### src/rtl/pipe_hazard_ctrl_pkg.sv
// Shared definitions for the pipeline sequencing controller: FSM states,
// ID-stage bypass source encodings and the register-match rule.
package pipe_hazard_ctrl_pkg;

    typedef enum logic [1:0] {
        ST_RUN      = 2'd0,
        ST_MDU_WAIT = 2'd1,
        ST_ERR      = 2'd2
    } ctrl_state_t;

    localparam logic [1:0] FWD_RF  = 2'b00;
    localparam logic [1:0] FWD_MEM = 2'b01;
    localparam logic [1:0] FWD_WB  = 2'b10;

    // $0 is hardwired, so a producer targeting it never creates a dependency.
    function automatic logic reg_match(input logic [4:0] src, input logic src_used,
                                       input logic [4:0] dst, input logic dst_regw);
        return src_used && dst_regw && (dst != 5'd0) && (dst == src);
    endfunction

endpackage

### src/rtl/pipe_hazard_ctrl_hazard_detect.sv
// Combinational hazard terms and ID operand bypass selection for the
// instruction sitting in ID against the EX, MEM and WB producers.
module hazard_detect
    import pipe_hazard_ctrl_pkg::*;
(
    input  logic [4:0] id_rs,
    input  logic [4:0] id_rt,
    input  logic       id_use_rs,
    input  logic       id_use_rt,
    input  logic       id_is_branch,
    input  logic [4:0] ex_rd,
    input  logic       ex_regw,
    input  logic       ex_memr,
    input  logic [4:0] mem_rd,
    input  logic       mem_regw,
    input  logic       mem_memr,
    input  logic [4:0] wb_rd,
    input  logic       wb_regw,
    output logic       ld_use,
    output logic       br_ex,
    output logic       br_mem,
    output logic [1:0] fwd_a,
    output logic [1:0] fwd_b
);

    logic ex_hit;
    logic mem_hit;

    assign ex_hit  = reg_match(id_rs, id_use_rs, ex_rd, ex_regw)
                   | reg_match(id_rt, id_use_rt, ex_rd, ex_regw);
    assign mem_hit = reg_match(id_rs, id_use_rs, mem_rd, mem_regw)
                   | reg_match(id_rt, id_use_rt, mem_rd, mem_regw);

    assign ld_use = ex_hit & ex_memr;
    assign br_ex  = id_is_branch & ex_hit & ~ex_memr;
    assign br_mem = id_is_branch & mem_hit & mem_memr;

    // A load in MEM has no data yet, so only an ALU result there can bypass.
    function automatic logic [1:0] pick_src(input logic [4:0] src, input logic used);
        if (reg_match(src, used, mem_rd, mem_regw) && !mem_memr)
            return FWD_MEM;
        else if (reg_match(src, used, wb_rd, wb_regw))
            return FWD_WB;
        return FWD_RF;
    endfunction

    assign fwd_a = pick_src(id_rs, id_use_rs);
    assign fwd_b = pick_src(id_rt, id_use_rt);

endmodule

### src/rtl/pipe_hazard_ctrl.sv
// Five-stage pipeline sequencer: stage enables/flushes, branch gating, MDU
// freeze with timeout, saturating stall counter and sticky error flag.
module pipe_hazard_ctrl
    import pipe_hazard_ctrl_pkg::*;
#(
    parameter int MDU_TIMEOUT = 64,
    parameter int CNT_W       = 32
) (
    input  logic             clk,
    input  logic             rst,
    input  logic [4:0]       id_rs,
    input  logic [4:0]       id_rt,
    input  logic             id_use_rs,
    input  logic             id_use_rt,
    input  logic             id_is_branch,
    input  logic             id_pcsel,
    input  logic [4:0]       ex_rd,
    input  logic [4:0]       mem_rd,
    input  logic [4:0]       wb_rd,
    input  logic             ex_regw,
    input  logic             mem_regw,
    input  logic             wb_regw,
    input  logic             ex_memr,
    input  logic             mem_memr,
    input  logic             ex_mdu_start,
    input  logic             mdu_done,
    output logic             pc_wr,
    output logic             ifid_wr,
    output logic             idex_wr,
    output logic             exmem_wr,
    output logic             memwb_wr,
    output logic             ifid_flush,
    output logic             idex_flush,
    output logic             exmem_flush,
    output logic             pcsel_en,
    output logic [1:0]       fwd_a,
    output logic [1:0]       fwd_b,
    output logic [CNT_W-1:0] stall_cnt,
    output logic             err
);

    localparam logic [9:0] TO_LAST = 10'(MDU_TIMEOUT - 1);

    ctrl_state_t state, state_nxt;
    logic [9:0]  to_cnt, to_cnt_nxt;
    logic        ld_use, br_ex, br_mem, stall;
    logic [1:0]  hz_fwd_a, hz_fwd_b, hold_fwd_a, hold_fwd_b;
    logic        count_stall;

    hazard_detect u_hazard_detect (
        .id_rs        (id_rs),
        .id_rt        (id_rt),
        .id_use_rs    (id_use_rs),
        .id_use_rt    (id_use_rt),
        .id_is_branch (id_is_branch),
        .ex_rd        (ex_rd),
        .ex_regw      (ex_regw),
        .ex_memr      (ex_memr),
        .mem_rd       (mem_rd),
        .mem_regw     (mem_regw),
        .mem_memr     (mem_memr),
        .wb_rd        (wb_rd),
        .wb_regw      (wb_regw),
        .ld_use       (ld_use),
        .br_ex        (br_ex),
        .br_mem       (br_mem),
        .fwd_a        (hz_fwd_a),
        .fwd_b        (hz_fwd_b)
    );

    assign stall = ld_use | br_ex | br_mem;

    // Bypass selects are captured every RUN cycle so the frozen ID
    // instruction keeps its sources while the MDU owns EX.
    always_ff @(posedge clk or negedge rst) begin
        if (!rst) begin
            state      <= ST_RUN;
            to_cnt     <= 10'd0;
            stall_cnt  <= '0;
            err        <= 1'b0;
            hold_fwd_a <= FWD_RF;
            hold_fwd_b <= FWD_RF;
        end else begin
            state  <= state_nxt;
            to_cnt <= to_cnt_nxt;
            if (count_stall && (stall_cnt != '1))
                stall_cnt <= stall_cnt + CNT_W'(1);
            if (state_nxt == ST_ERR)
                err <= 1'b1;
            if (state == ST_RUN) begin
                hold_fwd_a <= hz_fwd_a;
                hold_fwd_b <= hz_fwd_b;
            end
        end
    end

    always_comb begin
        state_nxt   = state;
        to_cnt_nxt  = to_cnt;
        pc_wr       = 1'b1;
        ifid_wr     = 1'b1;
        idex_wr     = 1'b1;
        exmem_wr    = 1'b1;
        memwb_wr    = 1'b1;
        ifid_flush  = 1'b0;
        idex_flush  = 1'b0;
        exmem_flush = 1'b0;
        pcsel_en    = 1'b0;
        fwd_a       = FWD_RF;
        fwd_b       = FWD_RF;

        unique case (state)
            ST_RUN: begin
                fwd_a      = hz_fwd_a;
                fwd_b      = hz_fwd_b;
                to_cnt_nxt = 10'd0;
                if (stall) begin
                    pc_wr      = 1'b0;
                    ifid_wr    = 1'b0;
                    idex_flush = 1'b1;
                end else if (id_pcsel) begin
                    pcsel_en   = 1'b1;
                    ifid_flush = 1'b1;
                end
                if (ex_mdu_start)
                    state_nxt = ST_MDU_WAIT;
            end
            ST_MDU_WAIT: begin
                fwd_a = hold_fwd_a;
                fwd_b = hold_fwd_b;
                if (mdu_done) begin
                    state_nxt  = ST_RUN;
                    to_cnt_nxt = 10'd0;
                end else begin
                    pc_wr       = 1'b0;
                    ifid_wr     = 1'b0;
                    idex_wr     = 1'b0;
                    exmem_flush = 1'b1;
                    if (to_cnt == TO_LAST)
                        state_nxt = ST_ERR;
                    else
                        to_cnt_nxt = to_cnt + 10'd1;
                end
            end
            ST_ERR: begin
                pc_wr    = 1'b0;
                ifid_wr  = 1'b0;
                idex_wr  = 1'b0;
                exmem_wr = 1'b0;
                memwb_wr = 1'b0;
            end
            default: state_nxt = ST_RUN;
        endcase

        count_stall = (state != ST_ERR) && !pc_wr;

        // Reset forces a fully frozen, flushed pipe regardless of state.
        if (!rst) begin
            pc_wr       = 1'b0;
            ifid_wr     = 1'b0;
            idex_wr     = 1'b0;
            exmem_wr    = 1'b0;
            memwb_wr    = 1'b0;
            ifid_flush  = 1'b1;
            idex_flush  = 1'b1;
            exmem_flush = 1'b1;
            pcsel_en    = 1'b0;
            fwd_a       = FWD_RF;
            fwd_b       = FWD_RF;
        end
    end

endmodule

### config.mk
export PLATFORM = asap7
export DESIGN_NAME = pipe_hazard_ctrl
export DESIGN_NICKNAME = d
export VERILOG_FILES = /design/src/rtl/pipe_hazard_ctrl_pkg.sv /design/src/rtl/pipe_hazard_ctrl_hazard_detect.sv /design/src/rtl/pipe_hazard_ctrl.sv
export SDC_FILE = /design/constraint.sdc
export NUM_CORES = 1
export LEC_CHECK = 0
export BUFFER_PORTS_ARGS = -buffer_cell BUFx4_ASAP7_75t_R
export CAP_MARGIN = 40
export CORE_MARGIN = 1.2
export CORE_UTILIZATION = 54
export CORNER = BC
export CTS_BUF_LIST = BUFx2_ASAP7_75t_R BUFx4_ASAP7_75t_R BUFx8_ASAP7_75t_R
export CTS_CLUSTER_SIZE = 12
export DETAILED_ROUTE_END_ITERATION = 6
export PLACE_DENSITY = 0.81
export RECOVER_POWER = 100
export SLEW_MARGIN = 20
export SYNTH_ARGS = -nofsm -noshare
export SYNTH_HDL_FRONTEND = slang
export SYNTH_SLANG_ARGS = --single-unit
export TNS_END_PERCENT = 5
### constraint.sdc
# times in ps, capacitances in fF
create_clock -name clk -period 282 [get_ports clk]
set_input_delay 14.1 -clock clk [delete_from_list [all_inputs] [get_ports clk]]
set_output_delay 14.1 -clock clk [all_outputs]
set_load 2 [all_outputs]
== After elaboration in Yosys (flattened, before gate mapping) ==
Cells that the tools add are included.
Word-level totals
  flip-flop bits (word level): 49
  input port bits: 38
  output and inout bits: 46
  logic and storage cells: 101
Cells by class
  add/sub/neg operators: 2
  equality and inequality tests: 13
  mux-type cells: 40
  bitwise operators: 10
  reductions and logical operators: 30
Operators by type and width (count)
  adder 32 x 1 -> 32 bit (second input constant): 1
  != test 32 bit (second input constant): 1
  equality test 5 bit: 6
  logical AND 1 bit: 22
  2-to-1 mux 2 bit: 11
  2-to-1 mux 1 bit: 21
  2-to-1 mux 10 bit: 2
  one-hot mux 10 bit (2 select lines): 1
  nonzero test 5 bit: 3
  adder 10 x 1 -> 10 bit (second input constant): 1
  equality test 10 x 6 -> 1 bit (second input constant): 1
  one-hot mux 2 bit (2 select lines): 2
  one-hot mux 2 bit (3 select lines): 1
  AND 1 bit: 5
  equality test 2 bit (second input constant): 2
  bitwise OR 1 bit: 4
  != test 3 bit (second input constant): 1
  one-hot mux 1 bit (3 select lines): 1
  equality test 2 x 1 -> 1 bit (second input constant): 1
  zero test 1 bit: 2
  zero test 2 bit: 1
  != test 2 bit (second input constant): 1
  one-hot mux 1 bit (2 select lines): 1
  AND reduction 2 bit: 1
  other kinds (2): 2

== Logic depth before layout (Yosys ltp) ==
Gate-level depths: netlist of the first run.
  word-level depth: 13
  gate-level depth with buffers: 8
  gate-level depth less buffers: 7

== Hierarchy ==
A second synthesis of the first run with hierarchy kept.
Unflattened totals
  cells, all modules: 343
  area total of the unflattened synthesis: 47.924 sq um
Modules (own cells, without submodules)
  pipe_hazard_ctrl: instances 1, cells each 281, area an instance 39.905 sq um, seq. area each 18.575 sq um
  hazard_detect: instances 1, cells each 62, area an instance 8.019 sq um, seq. area each 0.000 sq um

== Worst setup path before layout of the first run ==
OpenSTA, ideal clock, no wires.
  path type: register -> register
  start point: register stall_cnt[1]
  end point: register stall_cnt[26]
  library setup time: 14.7 ps
  arrival time: 229.3 ps
  required time: 267.3 ps
  path slack: 38.0 ps
  stages on the path, launching flop included: 9
  path buffers: 1
  period minus slack after synthesis: 244.0 ps
  path through: DFFASRHQNx1 -> OR4x1 -> OR3x2 -> NOR3x1 -> AOI221x1 -> OA31x2 -> BUFx3 -> NAND3x1 -> OA21x2
On the way
  cells in the longest elaborated chain, start to end: 2
  elaborated cells between the ends (all ways): 3
  classes of those cells: add/sub (1); eq/ne (1); reduce/logical (1)
RTL lines
  start: declaration: line pipe_hazard_ctrl.sv:38  | output logic [CNT_W-1:0] stall_cnt,
  start signal: assignment: line pipe_hazard_ctrl.sv:87  | stall_cnt <= stall_cnt + CNT_W'(1);
  parallel branches: the longest is 2 deep, another holds adder 32 x 1 -> 32 bit
Several ways; the timed one is not identified.
A chain may end at the register's enable or synchronous reset.

== Final worst setup path of the first run ==
  start point: register stall_cnt[1]
  end point: register stall_cnt[20]
Same word-level chain as after synthesis.

==> impl_metrics.toml, run 1 <==
[critical_path]
startpoint_type = "flip-flop"
end_kind = "flip-flop"
path_max_fanout = 21
worstPathArrival_ps = 302
slowest_stage = "DFFASRHQNx1"
reg2reg_depth = 8
slowest_delay_ps = 58
crit_chain = "OR4x1 > OR3x2 > NOR3x1 > AOI221x1 > OA31x2 > BUFx6f > AND3x1 > XNOR2x2"
critical_path_class = "flip-flop to flip-flop"
worstPathRequired_ps = 312

[sta]
finalWorstSetupSlack_ps = 10.2
fin_tns_setup_ps = 0
grt_setup_unrepaired = "no"
drv_slew = 0
layout_min_cycle_time_ps = 272
timing.final.crit_share = 0.964
fmax_ghz = 3.68
holdWs_ps = 2.23
slew_headroom = 0.670
tightest_slew_ps = 106
finalHoldViolations = 0
setup_viol = 0
fin_skew_ps = 6.08

[die]
pin_count = 84
dieArea_um2 = 137
start_util = 0.566
die_w_um = 11.7
row_count = 33
coreArea_um2 = 82.3
die_h_um = 11.7

[cts]
clockBufferDepth = 2
clk_pin_slew_ps = 36
htree_levels = 2
clk_latency_ps = 44
cts-resized-gates = 0
cts_tree = "built"
cts.sinks = 49
root_buffer = "BUFx2"
numCtsBuffers = 5

[route]
drt_drc_violations_left = 0
viasPerCell = 6.34
via_count = 3426
drtAntennaViolNets = 0
wire_per_inst_um = 1.77
drt_pass1_iterations = 2
drt_wl_total_um = 958
first_iter_violations = 108

[placed_design]
gp_congestion = 0.560
dp_hpwl_um = 773
dp_slack_ps = 21.4
placed_area_um2 = 58.9
port_buffers = 83
dp_cells = 522

[yosys]
ys_async_sr_fraction = 1.00
ys_ff_latch = 49
synth_cell_type_count = 33
synthTopCellsByArea = "DFFASRHQNx1, XNOR2x2, INVx1"
synth_most_common_cell = "INVx1"
synth_top_area_frac = 0.399
syn_area_um2 = 46.6
synth-seq-area-share = 0.399
ys.flop_type = "DFFASRHQNx1"
synthCells = 328
syn_area_per_cell_um2 = 0.142
synth_warnings = 1
synth_commonest_cells = "INVx1, DFFASRHQNx1, XNOR2x2"
synth_top_area_cell = "DFFASRHQNx1"

[worst_hold_path]
hp-class = "input port to flip-flop"
worst_hold_path.num_cells = 3

[layout]
layout.nets = 511
drive_above_1_share = 0.397
final_area_um2 = 60.4
final-instance-count-excl-fill = 540
n_antenna_cell = 0
finish.utilization = 0.734
area_delta_synth_final_pct = 29.6

[grt]
grt_use_total = 0.0867
grt_pass1_wl_um = 1580
grt_max_degree = 33
grt_pass1_vias = 3379
grt_overflow_total = 0

[power_and_ir_drop]
power.density_nw_per_um2 = 13800
ir_drop_uv = 5240
p_leak_nw = 37.2
finalPower_mw = 0.834

[outcome]
status = "finished, final reports clean"

[job]
cap_violations = 0
-- worst paths after layout --
| path | start | to | slack (ps) |
|---|---|---|---|
| worst min register to register | stall_cnt[31] | stall_cnt[31] | 41 |
| min in group asynchronous | rst | stall_cnt[22] | 11 |
| worst min-delay path | id_use_rt | hold_fwd_b[1] | 2 |
| worst max register to register | stall_cnt[1] | stall_cnt[20] | 10 |
| max in group asynchronous | rst | err | 185 |
| worst max-delay path | stall_cnt[1] | stall_cnt[20] | 10 |
-- worst max-delay path: cells and delay by family (launching register included) --
kind | cells | cell delay (ps)
AOI/OAI and AO/OA | 2 | 40
and+or+nand+nor | 4 | 111
DFF | 1 | 58
xor gates and xnor gates | 1 | 22
buffers and inverters | 1 | 20
-- report_power, final --
group	internal (mW)	total, mW	leakage, nW	switching (mW)
Clock	0.0318	0.126	0.393	0.0945
Combinational	0.215	0.384	31.1	0.168
Sequential	0.272	0.324	5.64	0.0519
Total	0.519	0.834	37.2	0.315
-- state kept, by name, indices dropped and copies added, names as in the netlist --
name        cells
err             1
hold_fwd_a      2
stall_cnt      32
state           2
to_cnt         10
hold_fwd_b      2
-- what timing repair did --
action,4_1_cts,5_1_grt
hold buffers,7,1
endpoints found under the hold margin,52,1
setup endpoints to repair,0,1
setup buffers,0,2
-- layer usage --
metal / track usage / part of all wire / routed length (um)
M3: 0.169 / 0.48 / 459
M2: 0.197 / 0.37 / 355
M7: 0 / 0 / 0
M4: 0.0291 / 0.097 / 93
M5: 0.0307 / 0.052 / 50
M6: 0 / 0 / 0
-- area by class of cell --
type	count	area, um2
clock buffers	5	0.365
clock inverters	3	0.452
fillers	440	21.9
inverters	55	2.41
multi-input cells	215	24.9
flip-flops and latches	49	18.6
well taps	66	1.92
tie cells	49	2.14
repair buffers	98	9.62
-- cells in the final DEF, fill, tap and decap left out, types with 2 or more instances in the layout --
| cell | instances |
|---|---|
| AND4x1 | 14 |
| XNOR2x2 | 35 |
| AO21x1 | 10 |
| OAI21x1 | 3 |
| DFFASRHQNx1 | 49 |
| OA21x2 | 7 |
| AND2x2 | 14 |
| OR4x1 | 15 |
| BUFx2 | 19 |
| AOI21x1 | 10 |
| OR2x2 | 4 |
| AND5x1 | 3 |
| INVx1 | 55 |
| BUFx4 | 82 |
| NAND3x1 | 2 |
| NAND2x1 | 11 |
| AND3x1 | 23 |
| XOR2x2 | 14 |
| OR3x1 | 3 |
| TIEHIx1 | 49 |
| OR5x1 | 5 |
| OA211x2 | 3 |
| XNOR2x1 | 3 |
| NOR2x1 | 27 |
| AOI211x1 | 2 |
-- cells by family (layout without fill, tap and decap cells) --
kind of cell	after synthesis	count (layout)	share of synthesized area
simple gates	125	125	0.259
buf+inv	63	161	0.0664
compound gates	38	38	0.0945
other cells	1	49	0.000939
xor+xnor	52	52	0.180
flops	49	49	0.399
Note: power is estimated with default switching activity, not from simulation.
==> run 2: changes to the inputs <==
ABC_AREA = 1   (was default)
CORE_UTILIZATION = 53   (was 54)
PLACE_DENSITY = 0.8   (was 0.81)
clock period = 220 ps   (was 282 ps; I/O delays follow)
==> run 2 against run 1 <==
Against the previous run: the run now ends with setup timing unresolved; synthesized cell count increased by 35%; combinational power decreased by 4%; core utilization decreased by 1.9 points; first-iteration DRC count decreased by 47%; die area increased by 24%; wire length increased by 23%; power decreased by 7.8%; critical path depth decreased by 1; register-to-register slack got worse by 15 ps; area after synthesis increased by 28%; sequential share of layout area decreased by 6.7 points; critical endpoint is now fwd_a[1]; highest routed layer unchanged.
==> impl_metrics.toml, run 2 <==
[critical_path]
end_kind = "output pin"
startpoint_type = "flip-flop"
path_max_fanout = 4
reg2reg_depth = 9
worstPathArrival_ps = 214
critical_path_class = "flip-flop to output pin"
worstPathRequired_ps = 209

[yosys]
syn_area_per_cell_um2 = 0.134
ys_ff_latch = 49
synthTopCellsByArea = "DFFASRHQNx1, XOR2x2, OAI21x1"
ys.flop_type = "DFFASRHQNx1"
synth_cell_type_count = 37
syn_area_um2 = 59.5
synth_top_area_cell = "DFFASRHQNx1"
synth-seq-area-share = 0.312
synthCells = 444
synth_commonest_cells = "INVx1, DFFASRHQNx1, NAND2x1"
synth_warnings = 1
synth_most_common_cell = "INVx1"
synth_top_area_frac = 0.312
ys_async_sr_fraction = 1.00

[cts]
cts.sinks = 49
numCtsBuffers = 5
clk_pin_slew_ps = 35
htree_levels = 2
clk_latency_ps = 43
cts_tree = "built"
clockBufferDepth = 2
root_buffer = "BUFx2"

[grt]
grt_pass1_vias = 4276
grt_pass1_wl_um = 1950
grt_use_total = 0.0869
grt_overflow_total = 0
grt_max_degree = 44

[sta]
timing.final.crit_share = 1.02
fmax_ghz = 4.44
finalHoldViolations = 0
slew_headroom = 0.555
tightest_slew_ps = 142
layout_min_cycle_time_ps = 225
grt_setup_unrepaired = "yes"
setup_viol = 25
fin_skew_ps = 4.99
fin_tns_setup_ps = -60.5
holdWs_ps = 2.36
drv_slew = 0
finalWorstSetupSlack_ps = -5.41

[job]
cap_violations = 0

[route]
maxUsedRoutingLayer = "M5"
drt_pass1_iterations = 4
viasPerCell = 6.09
drt_wl_total_um = 1180
drtAntennaViolNets = 0
drt_drc_violations_left = 0
via_count = 4315
wl_m3_um = 591
wire_per_inst_um = 1.66
drt-m2-wl_um = 418
first_iter_violations = 57
dr_wl_m4_um = 140

[placed_design]
dp_hpwl_um = 968
gp_congestion = 0.519
port_buffers = 83
dp_cells = 678
dp_slack_ps = 1.30

[layout]
final_common_cell = "BUFx4"
layout.nets = 669
regArea_um2 = 18.6
n_antenna_cell = 0
multiInputGateArea_um2 = 35.6
drive_above_1_share = 0.413
regMostFlops = "stall_cnt"
area_delta_synth_final_pct = 29.9
layout_common_cells = "BUFx4, INVx1, DFFASRHQNx1, TIEHIx1, NAND2x1"
n_fill_cell = 552
largest_register_ffs = 32
top_regs = "stall_cnt x32, to_cnt x10"
final-instance-count-excl-fill = 708

[worst_hold_path]
worst_hold_path.num_cells = 4
hp-class = "input port to flip-flop"

[die]
die_w_um = 13.0
die_h_um = 13.0
pin_count = 84
row_count = 38
dieArea_um2 = 169
coreArea_um2 = 108
start_util = 0.550

[power_and_ir_drop]
p_leak_nw = 49.0
ir_drop_uv = 7290
finalPower_mw = 0.769
power.density_nw_per_um2 = 9950

[outcome]
status = "finished, violations left"
violations = "setup timing"
[run 2: cells by family after synthesis]
group,count (synthesis),synth area share
AND/OR/NAND/NOR,176,0.319
buffers and inverters,93,0.0914
AO/OA/AOI/OAI,78,0.150
flip-flops,49,0.312
XOR/XNOR,47,0.127
other,1,0.000735
[run 2: report_power, final]
part / switching, mW / internal, mW / total (mW)
combinational: 0.182 / 0.188 / 0.370
clock: 0.116 / 0.0428 / 0.159
sequential: 0.0172 / 0.222 / 0.240
total: 0.315 / 0.453 / 0.769
[run 2: repair_timing]
item / 4_1_cts / 5_1_grt
resized for setup: 13 / 14
pin swaps: 9 / 7
endpoints found under the hold margin: 7 / 0
hold buffers: 6 / 0
cloned: 0 / 2
setup buffers: 7 / 7
setup endpoints to repair: 25 / 43
[run 2: through the flow]
stage	instance area [um2]	utilization
2_1_floorplan	61.7	-
3_3_place_gp	74.2	0.687
3_5_place_dp	74.2	0.687
4_1_cts	76.2	0.705
5_1_grt	77.3	0.715
6_report	77.3	0.715
[run 2: path summary, 6_finish.rpt]
| kind | end | startpoint | slack, ps |
|---|---|---|---|
| worst min register to register | stall_cnt[31] | stall_cnt[31] | 38 |
| min in group asynchronous | hold_fwd_b[1] | rst | 6 |
| worst max register to register | stall_cnt[27] | stall_cnt[1] | -5 |
| worst min-delay path | hold_fwd_b[0] | mem_memr | 2 |
| max in group asynchronous | stall_cnt[27] | rst | 159 |
| worst max-delay path | fwd_a[1] | state[0] | -5 |
[run 2: per-layer routing]
metal | vias up | global-route usage
M5 | 0 | 0.0191
M3 | 251 | 0.181
M2 | 2326 | 0.189
M6 | 0 | 0
M7 | - | 0
M1 | 1708 | -
M4 | 30 | 0.0346
[run 2: critical path: stages (launching register included)]
cell and delay [ps]:
DFFASRHQNx1 53, AND2x2 23, BUFx6f 13, AND3x1 18
NAND2x1 7, OR4x1 28, AOI21x1 11, BUFx4f 16
[run 2: layout make-up]
cell class	instances	area share
Tap cell	76	0.0287
Sequential cell	49	0.240
Timing Repair Buffer	142	0.185
Clock inverter	2	0.00208
Tie cell	49	0.0277
Clock buffer	6	0.00566
Multi-Input combinational cell	301	0.461
Inverter	83	0.0494
